--- src/rtl/riscv_pkg.sv ---
// Shared constants for the RISC-V core front end.
//   XLEN      : datapath / address width
//   RESET_PC  : default program counter after reset
//   ILEN      : instruction word width
//   INSTR_NOP : canonical NOP encoding (addi x0, x0, 0)
package riscv_pkg;
  localparam int              XLEN      = 32;
  localparam logic [XLEN-1:0] RESET_PC  = 32'h0000_0000;
  localparam int              ILEN      = 32;
  localparam logic [ILEN-1:0] INSTR_NOP = 32'h0000_0013;
endpackage

--- src/rtl/fetch_stage_if.sv ---
// Instruction-fetch bus bundle: imem request/response, redirect and the
// decode-side valid/ready handshake.
//   master : the fetch stage (drives imem request and decode outputs)
//   slave  : the environment (memory, branch unit and decode)
interface fetch_stage_if import riscv_pkg::*; #(
  parameter int XLEN = riscv_pkg::XLEN
);
  logic            imem_req_valid;
  logic            imem_req_ready;
  logic [XLEN-1:0] imem_addr;
  logic            imem_rsp_valid;
  logic [ILEN-1:0] imem_rsp_data;
  logic            redirect_valid;
  logic [XLEN-1:0] redirect_pc;
  logic            id_valid;
  logic            id_ready;
  logic [ILEN-1:0] id_instr;
  logic [XLEN-1:0] id_pc;

  modport master (
    output imem_req_valid, imem_addr, id_valid, id_instr, id_pc,
    input  imem_req_ready, imem_rsp_valid, imem_rsp_data,
           redirect_valid, redirect_pc, id_ready
  );

  modport slave (
    input  imem_req_valid, imem_addr, id_valid, id_instr, id_pc,
    output imem_req_ready, imem_rsp_valid, imem_rsp_data,
           redirect_valid, redirect_pc, id_ready
  );
endinterface

--- src/rtl/fetch_fifo.sv ---
// Synchronous show-ahead FIFO holding fetched {pc, instr} entries.
//   clk, rst     : clock, synchronous active-high reset
//   flush_i      : drop all entries (takes priority over push/pop)
//   push_i       : write push_data_i at the tail
//   pop_i        : retire the head entry
//   empty_o      : no entries
//   count_o      : current occupancy (0..DEPTH)
//   head_o       : head entry, valid whenever !empty_o
// DEPTH must be a power of two so the pointers wrap for free. The caller
// guarantees no push when full without a pop, and no pop when empty.
module fetch_fifo #(
  parameter int DEPTH = 2,
  parameter int WIDTH = 64
) (
  input  logic                   clk,
  input  logic                   rst,
  input  logic                   flush_i,
  input  logic                   push_i,
  input  logic [WIDTH-1:0]       push_data_i,
  input  logic                   pop_i,
  output logic                   empty_o,
  output logic [$clog2(DEPTH):0] count_o,
  output logic [WIDTH-1:0]       head_o
);
  localparam int AW = $clog2(DEPTH);

  logic [WIDTH-1:0] mem_q [DEPTH];
  logic [AW-1:0]    wr_ptr_q, wr_ptr_d;
  logic [AW-1:0]    rd_ptr_q, rd_ptr_d;
  logic [AW:0]      count_q, count_d;

  always_comb begin
    wr_ptr_d = wr_ptr_q;
    rd_ptr_d = rd_ptr_q;
    count_d  = count_q;
    if (flush_i) begin
      wr_ptr_d = '0;
      rd_ptr_d = '0;
      count_d  = '0;
    end else begin
      if (push_i) wr_ptr_d = wr_ptr_q + 1'b1;
      if (pop_i)  rd_ptr_d = rd_ptr_q + 1'b1;
      case ({push_i, pop_i})
        2'b10:   count_d = count_q + 1'b1;
        2'b01:   count_d = count_q - 1'b1;
        default: count_d = count_q;
      endcase
    end
  end

  always_ff @(posedge clk) begin
    if (rst) begin
      wr_ptr_q <= '0;
      rd_ptr_q <= '0;
      count_q  <= '0;
    end else begin
      wr_ptr_q <= wr_ptr_d;
      rd_ptr_q <= rd_ptr_d;
      count_q  <= count_d;
    end
  end

  // Storage needs no reset: count_q gates every read.
  always_ff @(posedge clk) begin
    if (push_i && !flush_i) mem_q[wr_ptr_q] <= push_data_i;
  end

  assign empty_o = (count_q == '0);
  assign count_o = count_q;
  assign head_o  = mem_q[rd_ptr_q];
endmodule

--- src/rtl/fetch_stage.sv ---
// Instruction-fetch front end: owns the PC, issues word reads to imem,
// buffers returned instructions with their PC and hands them to decode.
//   clk, rst : clock, synchronous active-high reset
//   bus      : fetch_stage_if.master
//              imem_req_valid/ready, imem_addr      request channel
//              imem_rsp_valid, imem_rsp_data        in-order response
//              redirect_valid, redirect_pc          flush + restart
//              id_valid/ready, id_instr, id_pc      decode handshake
// Flow control: a request is only issued while buffered entries plus
// in-flight requests stay below FIFO_DEPTH, so every response has a slot.
module fetch_stage import riscv_pkg::*; #(
  parameter int              XLEN       = riscv_pkg::XLEN,
  parameter logic [XLEN-1:0] RESET_PC   = riscv_pkg::RESET_PC,
  parameter int              FIFO_DEPTH = 2
) (
  input  logic          clk,
  input  logic          rst,
  fetch_stage_if.master bus
);
  localparam int              CW         = $clog2(FIFO_DEPTH) + 1;
  localparam int              EW         = XLEN + ILEN;
  localparam logic [XLEN-1:0] PC_STEP    = XLEN'(4);
  localparam logic [CW:0]     CREDIT_MAX = (CW+1)'(FIFO_DEPTH);

  logic [XLEN-1:0] pc_q, pc_d;
  logic [XLEN-1:0] rsp_pc_q, rsp_pc_d;
  logic [CW-1:0]   out_q, out_d;     // requests issued, response not yet seen
  logic [CW-1:0]   drop_q, drop_d;   // in-flight responses to discard
  logic [CW-1:0]   fifo_cnt;
  logic [CW:0]     credits;
  logic [XLEN-1:0] redir_pc;
  logic            redirect, issue, rsp, push, pop;
  logic            fifo_empty;
  logic [EW-1:0]   fifo_head;

  assign redirect = bus.redirect_valid;
  assign rsp      = bus.imem_rsp_valid;
  assign redir_pc = {bus.redirect_pc[XLEN-1:2], 2'b00};

  always_comb begin
    credits            = {1'b0, fifo_cnt} + {1'b0, out_q};
    bus.imem_req_valid = !rst && !redirect && (credits < CREDIT_MAX);
    issue              = bus.imem_req_valid && bus.imem_req_ready;
    push               = rsp && (drop_q == '0) && !redirect;
    pop                = !fifo_empty && bus.id_ready && !redirect;
  end

  always_comb begin
    pc_d     = pc_q;
    rsp_pc_d = rsp_pc_q;
    out_d    = out_q + CW'(issue) - CW'(rsp);
    drop_d   = drop_q;
    if (redirect) begin
      pc_d     = redir_pc;
      rsp_pc_d = redir_pc;
      // out_q already counts requests marked for discard, so every request
      // still in flight after this cycle is to be dropped.
      drop_d   = out_q - CW'(rsp);
    end else begin
      if (issue) pc_d = pc_q + PC_STEP;
      if (push)  rsp_pc_d = rsp_pc_q + PC_STEP;
      if (rsp && drop_q != '0) drop_d = drop_q - 1'b1;
    end
  end

  always_ff @(posedge clk) begin
    if (rst) begin
      pc_q     <= RESET_PC;
      rsp_pc_q <= RESET_PC;
      out_q    <= '0;
      drop_q   <= '0;
    end else begin
      pc_q     <= pc_d;
      rsp_pc_q <= rsp_pc_d;
      out_q    <= out_d;
      drop_q   <= drop_d;
    end
  end

  fetch_fifo #(
    .DEPTH (FIFO_DEPTH),
    .WIDTH (EW)
  ) u_fifo (
    .clk         (clk),
    .rst         (rst),
    .flush_i     (redirect),
    .push_i      (push),
    .push_data_i ({rsp_pc_q, bus.imem_rsp_data}),
    .pop_i       (pop),
    .empty_o     (fifo_empty),
    .count_o     (fifo_cnt),
    .head_o      (fifo_head)
  );

  assign bus.imem_addr = pc_q;
  assign bus.id_valid  = !fifo_empty;
  // Zero the payload while empty so stale storage never reaches decode.
  assign bus.id_instr  = fifo_empty ? '0 : fifo_head[ILEN-1:0];
  assign bus.id_pc     = fifo_empty ? '0 : fifo_head[EW-1:ILEN];
endmodule

--- src/flat_wrapper.sv ---
// flat-port wrapper written by rule: the top's interface ports become plain ports
module fetch_stage_flat import riscv_pkg::*;
#(
  parameter int              XLEN       = riscv_pkg::XLEN,
  parameter logic [XLEN-1:0] RESET_PC   = riscv_pkg::RESET_PC,
  parameter int              FIFO_DEPTH = 2
)
  (clk, rst, bus_imem_req_valid, bus_imem_addr, bus_id_valid, bus_id_instr, bus_id_pc, bus_imem_req_ready, bus_imem_rsp_valid, bus_imem_rsp_data, bus_redirect_valid, bus_redirect_pc, bus_id_ready);
  fetch_stage_if #(.XLEN(XLEN)) bus_i ();
  input  logic clk;
  input  logic rst;
  output wire logic [$bits(bus_i.imem_req_valid)-1:0] bus_imem_req_valid;
  output wire logic [$bits(bus_i.imem_addr)-1:0] bus_imem_addr;
  output wire logic [$bits(bus_i.id_valid)-1:0] bus_id_valid;
  output wire logic [$bits(bus_i.id_instr)-1:0] bus_id_instr;
  output wire logic [$bits(bus_i.id_pc)-1:0] bus_id_pc;
  input wire logic [$bits(bus_i.imem_req_ready)-1:0] bus_imem_req_ready;
  input wire logic [$bits(bus_i.imem_rsp_valid)-1:0] bus_imem_rsp_valid;
  input wire logic [$bits(bus_i.imem_rsp_data)-1:0] bus_imem_rsp_data;
  input wire logic [$bits(bus_i.redirect_valid)-1:0] bus_redirect_valid;
  input wire logic [$bits(bus_i.redirect_pc)-1:0] bus_redirect_pc;
  input wire logic [$bits(bus_i.id_ready)-1:0] bus_id_ready;
  assign bus_imem_req_valid = bus_i.imem_req_valid;
  assign bus_imem_addr = bus_i.imem_addr;
  assign bus_id_valid = bus_i.id_valid;
  assign bus_id_instr = bus_i.id_instr;
  assign bus_id_pc = bus_i.id_pc;
  assign bus_i.imem_req_ready = bus_imem_req_ready;
  assign bus_i.imem_rsp_valid = bus_imem_rsp_valid;
  assign bus_i.imem_rsp_data = bus_imem_rsp_data;
  assign bus_i.redirect_valid = bus_redirect_valid;
  assign bus_i.redirect_pc = bus_redirect_pc;
  assign bus_i.id_ready = bus_id_ready;
  fetch_stage #(.XLEN(XLEN), .RESET_PC(RESET_PC), .FIFO_DEPTH(FIFO_DEPTH)) u_core (.clk(clk), .rst(rst), .bus(bus_i));
endmodule
--- config.mk ---
export PLATFORM = asap7
export DESIGN_NAME = fetch_stage_flat
export DESIGN_NICKNAME = d
export VERILOG_FILES = /design/src/rtl/riscv_pkg.sv /design/src/rtl/fetch_stage_if.sv /design/src/rtl/fetch_fifo.sv /design/src/rtl/fetch_stage.sv /design/src/flat_wrapper.sv
export SDC_FILE = /design/constraint.sdc
export NUM_CORES = 1
export LEC_CHECK = 0
export BUFFER_PORTS_ARGS = -buffer_cell BUFx2_ASAP7_75t_R
export CORE_ASPECT_RATIO = 2
export CORE_MARGIN = 0.5
export CORE_UTILIZATION = 55
export CORNER = BC
export CTS_BUF_LIST = BUFx8_ASAP7_75t_R
export CTS_CLUSTER_DIAMETER = 50
export DETAILED_ROUTE_END_ITERATION = 10
export GPL_TIMING_DRIVEN = 0
export PLACE_DENSITY_LB_ADDON = 0.08
export SYNTH_ARGS = -nofsm -noshare
export SYNTH_HDL_FRONTEND = slang
export SYNTH_SLANG_ARGS = --single-unit
--- constraint.sdc ---
# times in ps, capacitances in fF
create_clock -name clk -period 280 [get_ports clk]
set_input_delay 0 -clock clk [delete_from_list [all_inputs] [get_ports clk]]
set_output_delay 0 -clock clk [all_outputs]
set_load 1 [all_outputs]
## Word-level counts from Yosys, hierarchy flattened

Memory sizes are Yosys's and may differ from the RTL's. A register that Yosys moved wholly into a read port is not among the register bits.
Index checks and enable logic that the tools add are counted.

| word-level totals | value |
|---|---|
| flip-flop bits (word level) | 72 |
| latch bits | 0 |
| RAM bits | 128 |
| bits in read-only memories | 0 |
| input bits | 70 |
| output and inout port bits | 98 |
| word-level logic and storage cells | 57 |
| memories kept | 1 |

| cells by class | value |
|---|---|
| add/sub/neg operators | 11 |
| $mul | 0 |
| divide/modulo/power cells | 0 |
| magnitude comparators | 1 |
| equality and inequality tests | 2 |
| shift-type cells | 0 |
| multiplexer cells | 13 |
| bitwise logic cells | 0 |
| reductions and logical operators | 20 |

Memories:

| memory | words | width | rd ports | clocked after Yosys merged registers in | write ports | line | text |
|---|---|---|---|---|---|---|---|
| u_core.u_fifo.mem_q | 2 | 64 | 1 | 1 | 1 | fetch_fifo.sv:27 | `logic [WIDTH-1:0] mem_q [DEPTH];` |

Operators by type and width:

| kind | number |
|---|---|
| $mux 32 | 6 |
| $add 32x3->32 const B | 2 |
| $reduce_bool 2->1 | 5 |
| $logic_and 1x1->1 | 9 |
| $logic_not 2->1 | 2 |
| $mux 1 | 4 |
| $mux 2 | 2 |
| $pmux 2 s2 | 1 |
| $sub 2x1->2 | 2 |
| $sub 2x1->2 const B | 2 |
| $add 2x2->3 | 1 |
| $logic_not 1->1 | 3 |
| $lt 3x2->1 const B | 1 |
| $add 1x1->1 const B | 2 |
| $add 2x1->2 | 1 |
| $add 2x1->2 const B | 1 |
| $eq 2x1->1 const B | 1 |
| $eq 2x2->1 const B | 1 |
| $reduce_or 2->1 | 1 |

## Longest topological paths before layout

| depth | value |
|---|---|
| depth in word-level cells | 6 |
| gate-level depth with buffers | 8 |
| gate-level depth less buffers | 5 |

## By module

Synthesis repeated with hierarchy kept, for this count alone.

| unflattened totals | value |
|---|---|
| cells, all modules | 1252 |
| area total of the unflattened synthesis | 153.557 um2 |

Modules (own cells, without submodules):

| module | instances | cells each | area an instance (um2) | seq. area each (um2) |
|---|---|---|---|---|
| fetch_fifo | 1 | 646 | 84.418 | 38.783 |
| fetch_stage | 1 | 606 | 69.138 | 18.662 |

## Worst setup path before layout

Ideal clock, no wire load.

| timing | value |
|---|---|
| kind | reg2reg |
| from | reg u_core.pc_q[4] (netlist: u_core.bus.imem_addr[4]) |
| to | reg u_core.pc_q[26] (netlist: u_core.bus.imem_addr[26]) |
| setup time | 13.1 ps |
| data arrival time | 210.6 ps |
| required time | 266.9 ps |
| setup slack | 56.3 ps |
| stages on the path, launching flop included | 8 |
| path buffers | 2 |
| clock period less this slack | 223.7 ps |
| cells stage by stage | DFFHQNx1 OR5x1 BUFx6f OR4x1 BUFx6f OR4x1 XNOR2x1 OAI22x1 |

| between the ends | value |
|---|---|
| cells in the longest elaborated chain, start to end | 3 |

RTL lines:

| what | line | text |
|---|---|---|
| start, declared | fetch_stage.sv:25 | `logic [XLEN-1:0] pc_q, pc_d;` |
| start signal, assigned | fetch_stage.sv:73 | `pc_q <= pc_d;` |
| $add 32x3->32 | fetch_stage.sv:60 | `if (issue) pc_d = pc_q + PC_STEP;` |
| $mux 32 | fetch_stage.sv:60 |  |
| $mux 32 | fetch_stage.sv:53 | `if (redirect) begin` |

Every way passes these cells. The select of a mux whose other input is x is not followed.
A chain may end at the register's enable or synchronous reset.

## Final worst setup path

| timing | value |
|---|---|
| from | reg u_core.u_fifo.count_q[1] (netlist: u_core.u_fifo.count_o[1]) |
| to | reg u_core.pc_q[15] (netlist: u_core.bus.imem_addr[15]) |

| between the ends | value |
|---|---|
| cells in the longest elaborated chain, start to end | 5 |

RTL lines:

| what | line | text |
|---|---|---|
| start, declared | fetch_fifo.sv:30 | `logic [AW:0] count_q, count_d;` |
| start signal, assigned | fetch_fifo.sv:59 | `count_q <= count_d;` |
| $add 2x2->3 | fetch_stage.sv:41 | `credits = {1'b0, fifo_cnt} + {1'b0, out_q};` |
| $lt 3x2->1 | fetch_stage.sv:42 | `bus.imem_req_valid = !rst && !redirect && (credits < CREDIT_MAX);` |
| $logic_and 1x1->1 | fetch_stage.sv:42 |  |
| $logic_and 1x1->1 | fetch_stage.sv:43 | `issue = bus.imem_req_valid && bus.imem_req_ready;` |
| $reduce_bool 2->1 (no source line) | n/a |  |

Every way passes these cells.

==> impl_metrics.toml <==
[sta]
setup_viol = 0
maxSlewViolCount = 0
relSlewSlack_pct = 79.4
min_period_ps = 254
hold_violations = 0
tightestPinTransition_ps = 65.9
setup_tns_ps = 0
rsz0062_at_grt = "false"
min_period_over_period_pct = 90.5
clock_skew_ps = 4.41
fmax_mhz = 3940

[setup_path]
r2r_cells = 7
startpoint = "u_core.u_fifo.count_o[1]$_SDFFE_PP0P_"
crit_end = "u_core.bus.imem_addr[15]$_SDFFE_PP0P_"
r2r_slack_ps = 26
crit_path_cell_trace = "OA211x2 -> NAND3x1 -> NAND2x1 -> BUFx2 -> AO21x1 -> AOI21x1 -> BUFx2"
arrival_ps = 297
cpPeakStageDelay_ps = 50
crit_path_end_kind = "flip-flop"
worst-path-max-fanout = 10
crit_slowest_cell = "DFFHQNx1"
regToRegStartpoint = "u_core.u_fifo.count_o[1]$_SDFFE_PP0P_"
crit_path_frequent_cell = "BUFx2"
worstSetupStartpointType = "flip-flop"
r2r_end = "u_core.bus.imem_addr[15]$_SDFFE_PP0P_"
crit_type = "reg -> reg"
crit_required_ps = 323

[drt]
wirelength_um = 3640
postRouteAntennaNets = 0
drt_drc_violations_left = 0
drt_iter0_drc = 170
avgViaCountPerCell = 6.97
first_pass_iters = 4
via_count = 12193
wire_per_inst_um = 2.08

[global_routing]
grt_pass1_vias = 11584
track_usage_pct = 15.0
grt_pass1_wl_um = 5590
grt_overflow = 0
grt_max_degree = 17

[logic_synthesis]
netlist_area_um2 = 144
ys_seq_area_share_pct = 39.2
ys_ff_latch = 193
synth_top_flop_cell = "DFFHQNx1"
netlist_instances = 1144
synth_cell_type_count = 32
ys.warnings.count = 1
async_flop_share_pct = 0
avgSynthCellArea_um2 = 0.125

[clock_tree]
cts_resized = 0
cts_setup_buffers = 0
cts-hold-fix-buffers = 236
clockBufferDepth = 2
cts_made_buffers = 17
cts.clk_slew.worst_paths_ps = 15
cts_tree = "done"
cts.sink_count = 193
clockRootBuffer = "BUFx8"
clock_latency_ps = 51
cts-htree-levels = 4

[power]
power_frac_seq_pct = 50.1
switching_power_w = 0.000853
pwr-share-clk_pct = 23.9
p_int_w = 0.00216
pwr-share-comb_pct = 26.0
leakagePower_nw = 115
swShare_pct = 28.3
peakVddDrop_v = 0.00600
power_density_nw_per_um2 = 16500

[run_status]
status = "completed"

[cells_and_area]
antenna_cells = 0
utilization_pct = 70.9
nets = 1639
area_delta_synth_final_pct = 27.0
nFillCells = 1410
layout-drive-gt1-share_pct = 49.1

[place]
dp_hpwl_um = 2500
portBuffers = 158
place.gp.congestion = 0.566

[die]
row_count = 84
dieArea_um2 = 296
fp.dieW_um = 12.4
die_height_um = 23.8
fp.coreArea_um2 = 257
initial_core_util_pct = 55.8
io_pins = 168

[worst_hold_path]
worstHoldPathCells = 5
hold_path.class = "in -> reg"

[flow_run]
max_cap_violations = 0
-- area by class of cell --
cell class                      instances  area [µm²]  area share [%]
Buffer                                 97        7.30            4.01
Clock inverter                         12       0.831           0.456
Tap cell                              168        4.90            2.69
Timing Repair Buffer                  403        29.4            16.1
Sequential cell                       193        56.3            30.9
Tie cell                                4       0.175          0.0960
Inverter                              114        4.99            2.74
Multi-Input combinational cell        739        74.9            41.1
Clock buffer                           20        3.50            1.92
-- how the worst min path moves through the flow --
stage / from / to
2_1_floorplan: bus_redirect_pc[28] / u_core.bus.imem_addr[28]$_SDFFE_PP0P_
3_3_place_gp: bus_imem_rsp_data[8] / u_core.u_fifo.mem_q[0][8]$_DFFE_PP_
3_5_place_dp: bus_imem_rsp_data[13] / u_core.u_fifo.mem_q[0][13]$_DFFE_PP_
4_1_cts: bus_redirect_pc[6] / u_core.bus.imem_addr[6]$_SDFFE_PP0P_
5_1_grt: bus_redirect_pc[3] / u_core.bus.imem_addr[3]$_SDFFE_PP0P_
6_report: bus_redirect_pc[24] / u_core.rsp_pc_q[24]$_SDFFE_PP0P_
-- synthesized netlist by cell type, types with 18 or more instances --
cell type	instances	area share, %
AO32x1	24	2.0
OAI21x1	18	1.5
OA21x2	70	5.0
BUFx2	93	4.7
OR4x1	27	1.9
XNOR2x2	19	2.1
AOI21x1	36	2.9
OR3x1	46	2.8
AO21x1	82	5.0
OA211x2	68	5.5
INVx1	114	3.5
AND2x2	73	4.4
NAND2x1	132	8.0
NOR2x1	59	3.6
DFFHQNx1	193	39
-- routing by layer --
metal	vias up	wire [µm]	track usage, %
M5	0	122	4.24
M1	4717	-	-
M4	131	292	2.87
M7	-	0	0
M2	6565	1290	32.2
M3	780	1930	33.3
M6	0	0	0
-- logic make-up after synthesis --
| kind of cell | count (synthesis) | share of synthesized area, % |
|---|---|---|
| AOI/OAI and AO/OA | 328 | 25.0 |
| xor gates and xnor gates | 23 | 2.59 |
| buffers and inverters | 211 | 8.56 |
| DFF | 193 | 39.2 |
| other | 1 | 0.0305 |
| and+or+nand+nor | 388 | 24.6 |
-- layout by cell type (no fill, tap or decap), types with 36 or more instances in the layout --
cell and instances:
AND2x2 73, OA211x2 68, INVx1 118, NAND2x1 132, OR3x1 46, NOR2x1 59, AO21x1 82, BUFx2 496
AOI21x1 36, OA21x2 70, DFFHQNx1 193
-- per-stage QoR --
step	hold WS [ps]	instance area [µm²]	setup WS (ps)	power [W]	cells
2_1_floorplan	2.14	144	56.3	0.00207	1147
3_3_place_gp	16.5	160	43.8	0.00220	1473
3_5_place_dp	16.7	160	43.2	0.00221	1473
4_1_cts	0.119	182	28.2	0.00301	1741
5_1_grt	0.117	182	20.8	0.00308	1750
6_report	1.88	182	26.5	0.00301	1750
-- flip-flops by register name, summed over array words and instances (netlist names), named ones only --
register / flops
u_core.drop_q: 2
u_core.out_q: 2
u_core.rsp_pc_q: 30
u_core.u_fifo.wr_ptr_q: 1
u_core.u_fifo.count_o: 2
u_core.bus.imem_addr: 30
u_core.u_fifo.mem_q: 124
u_core.u_fifo.rd_ptr_q: 1
-- worst max-delay path: cells and delay by family (launching register included) --
family                 cells  cell delay, ps
buffers and inverters      2              54
AND/OR/NAND/NOR            2              63
AO/OA/AOI/OAI              3              75
flip-flops                 1              50
-- power groups by stage --
stage,combinational (W),clock (W),sequential [W]
finish,0.000784,0.000720,0.00151
global route,0.000817,0.000750,0.00152
CTS,0.000774,0.000724,0.00151
detailed placement,0.000664,0,0.00154
global placement,0.000658,0,0.00154
floorplan,0.000548,0,0.00153
(Power assumes the default switching activity.)
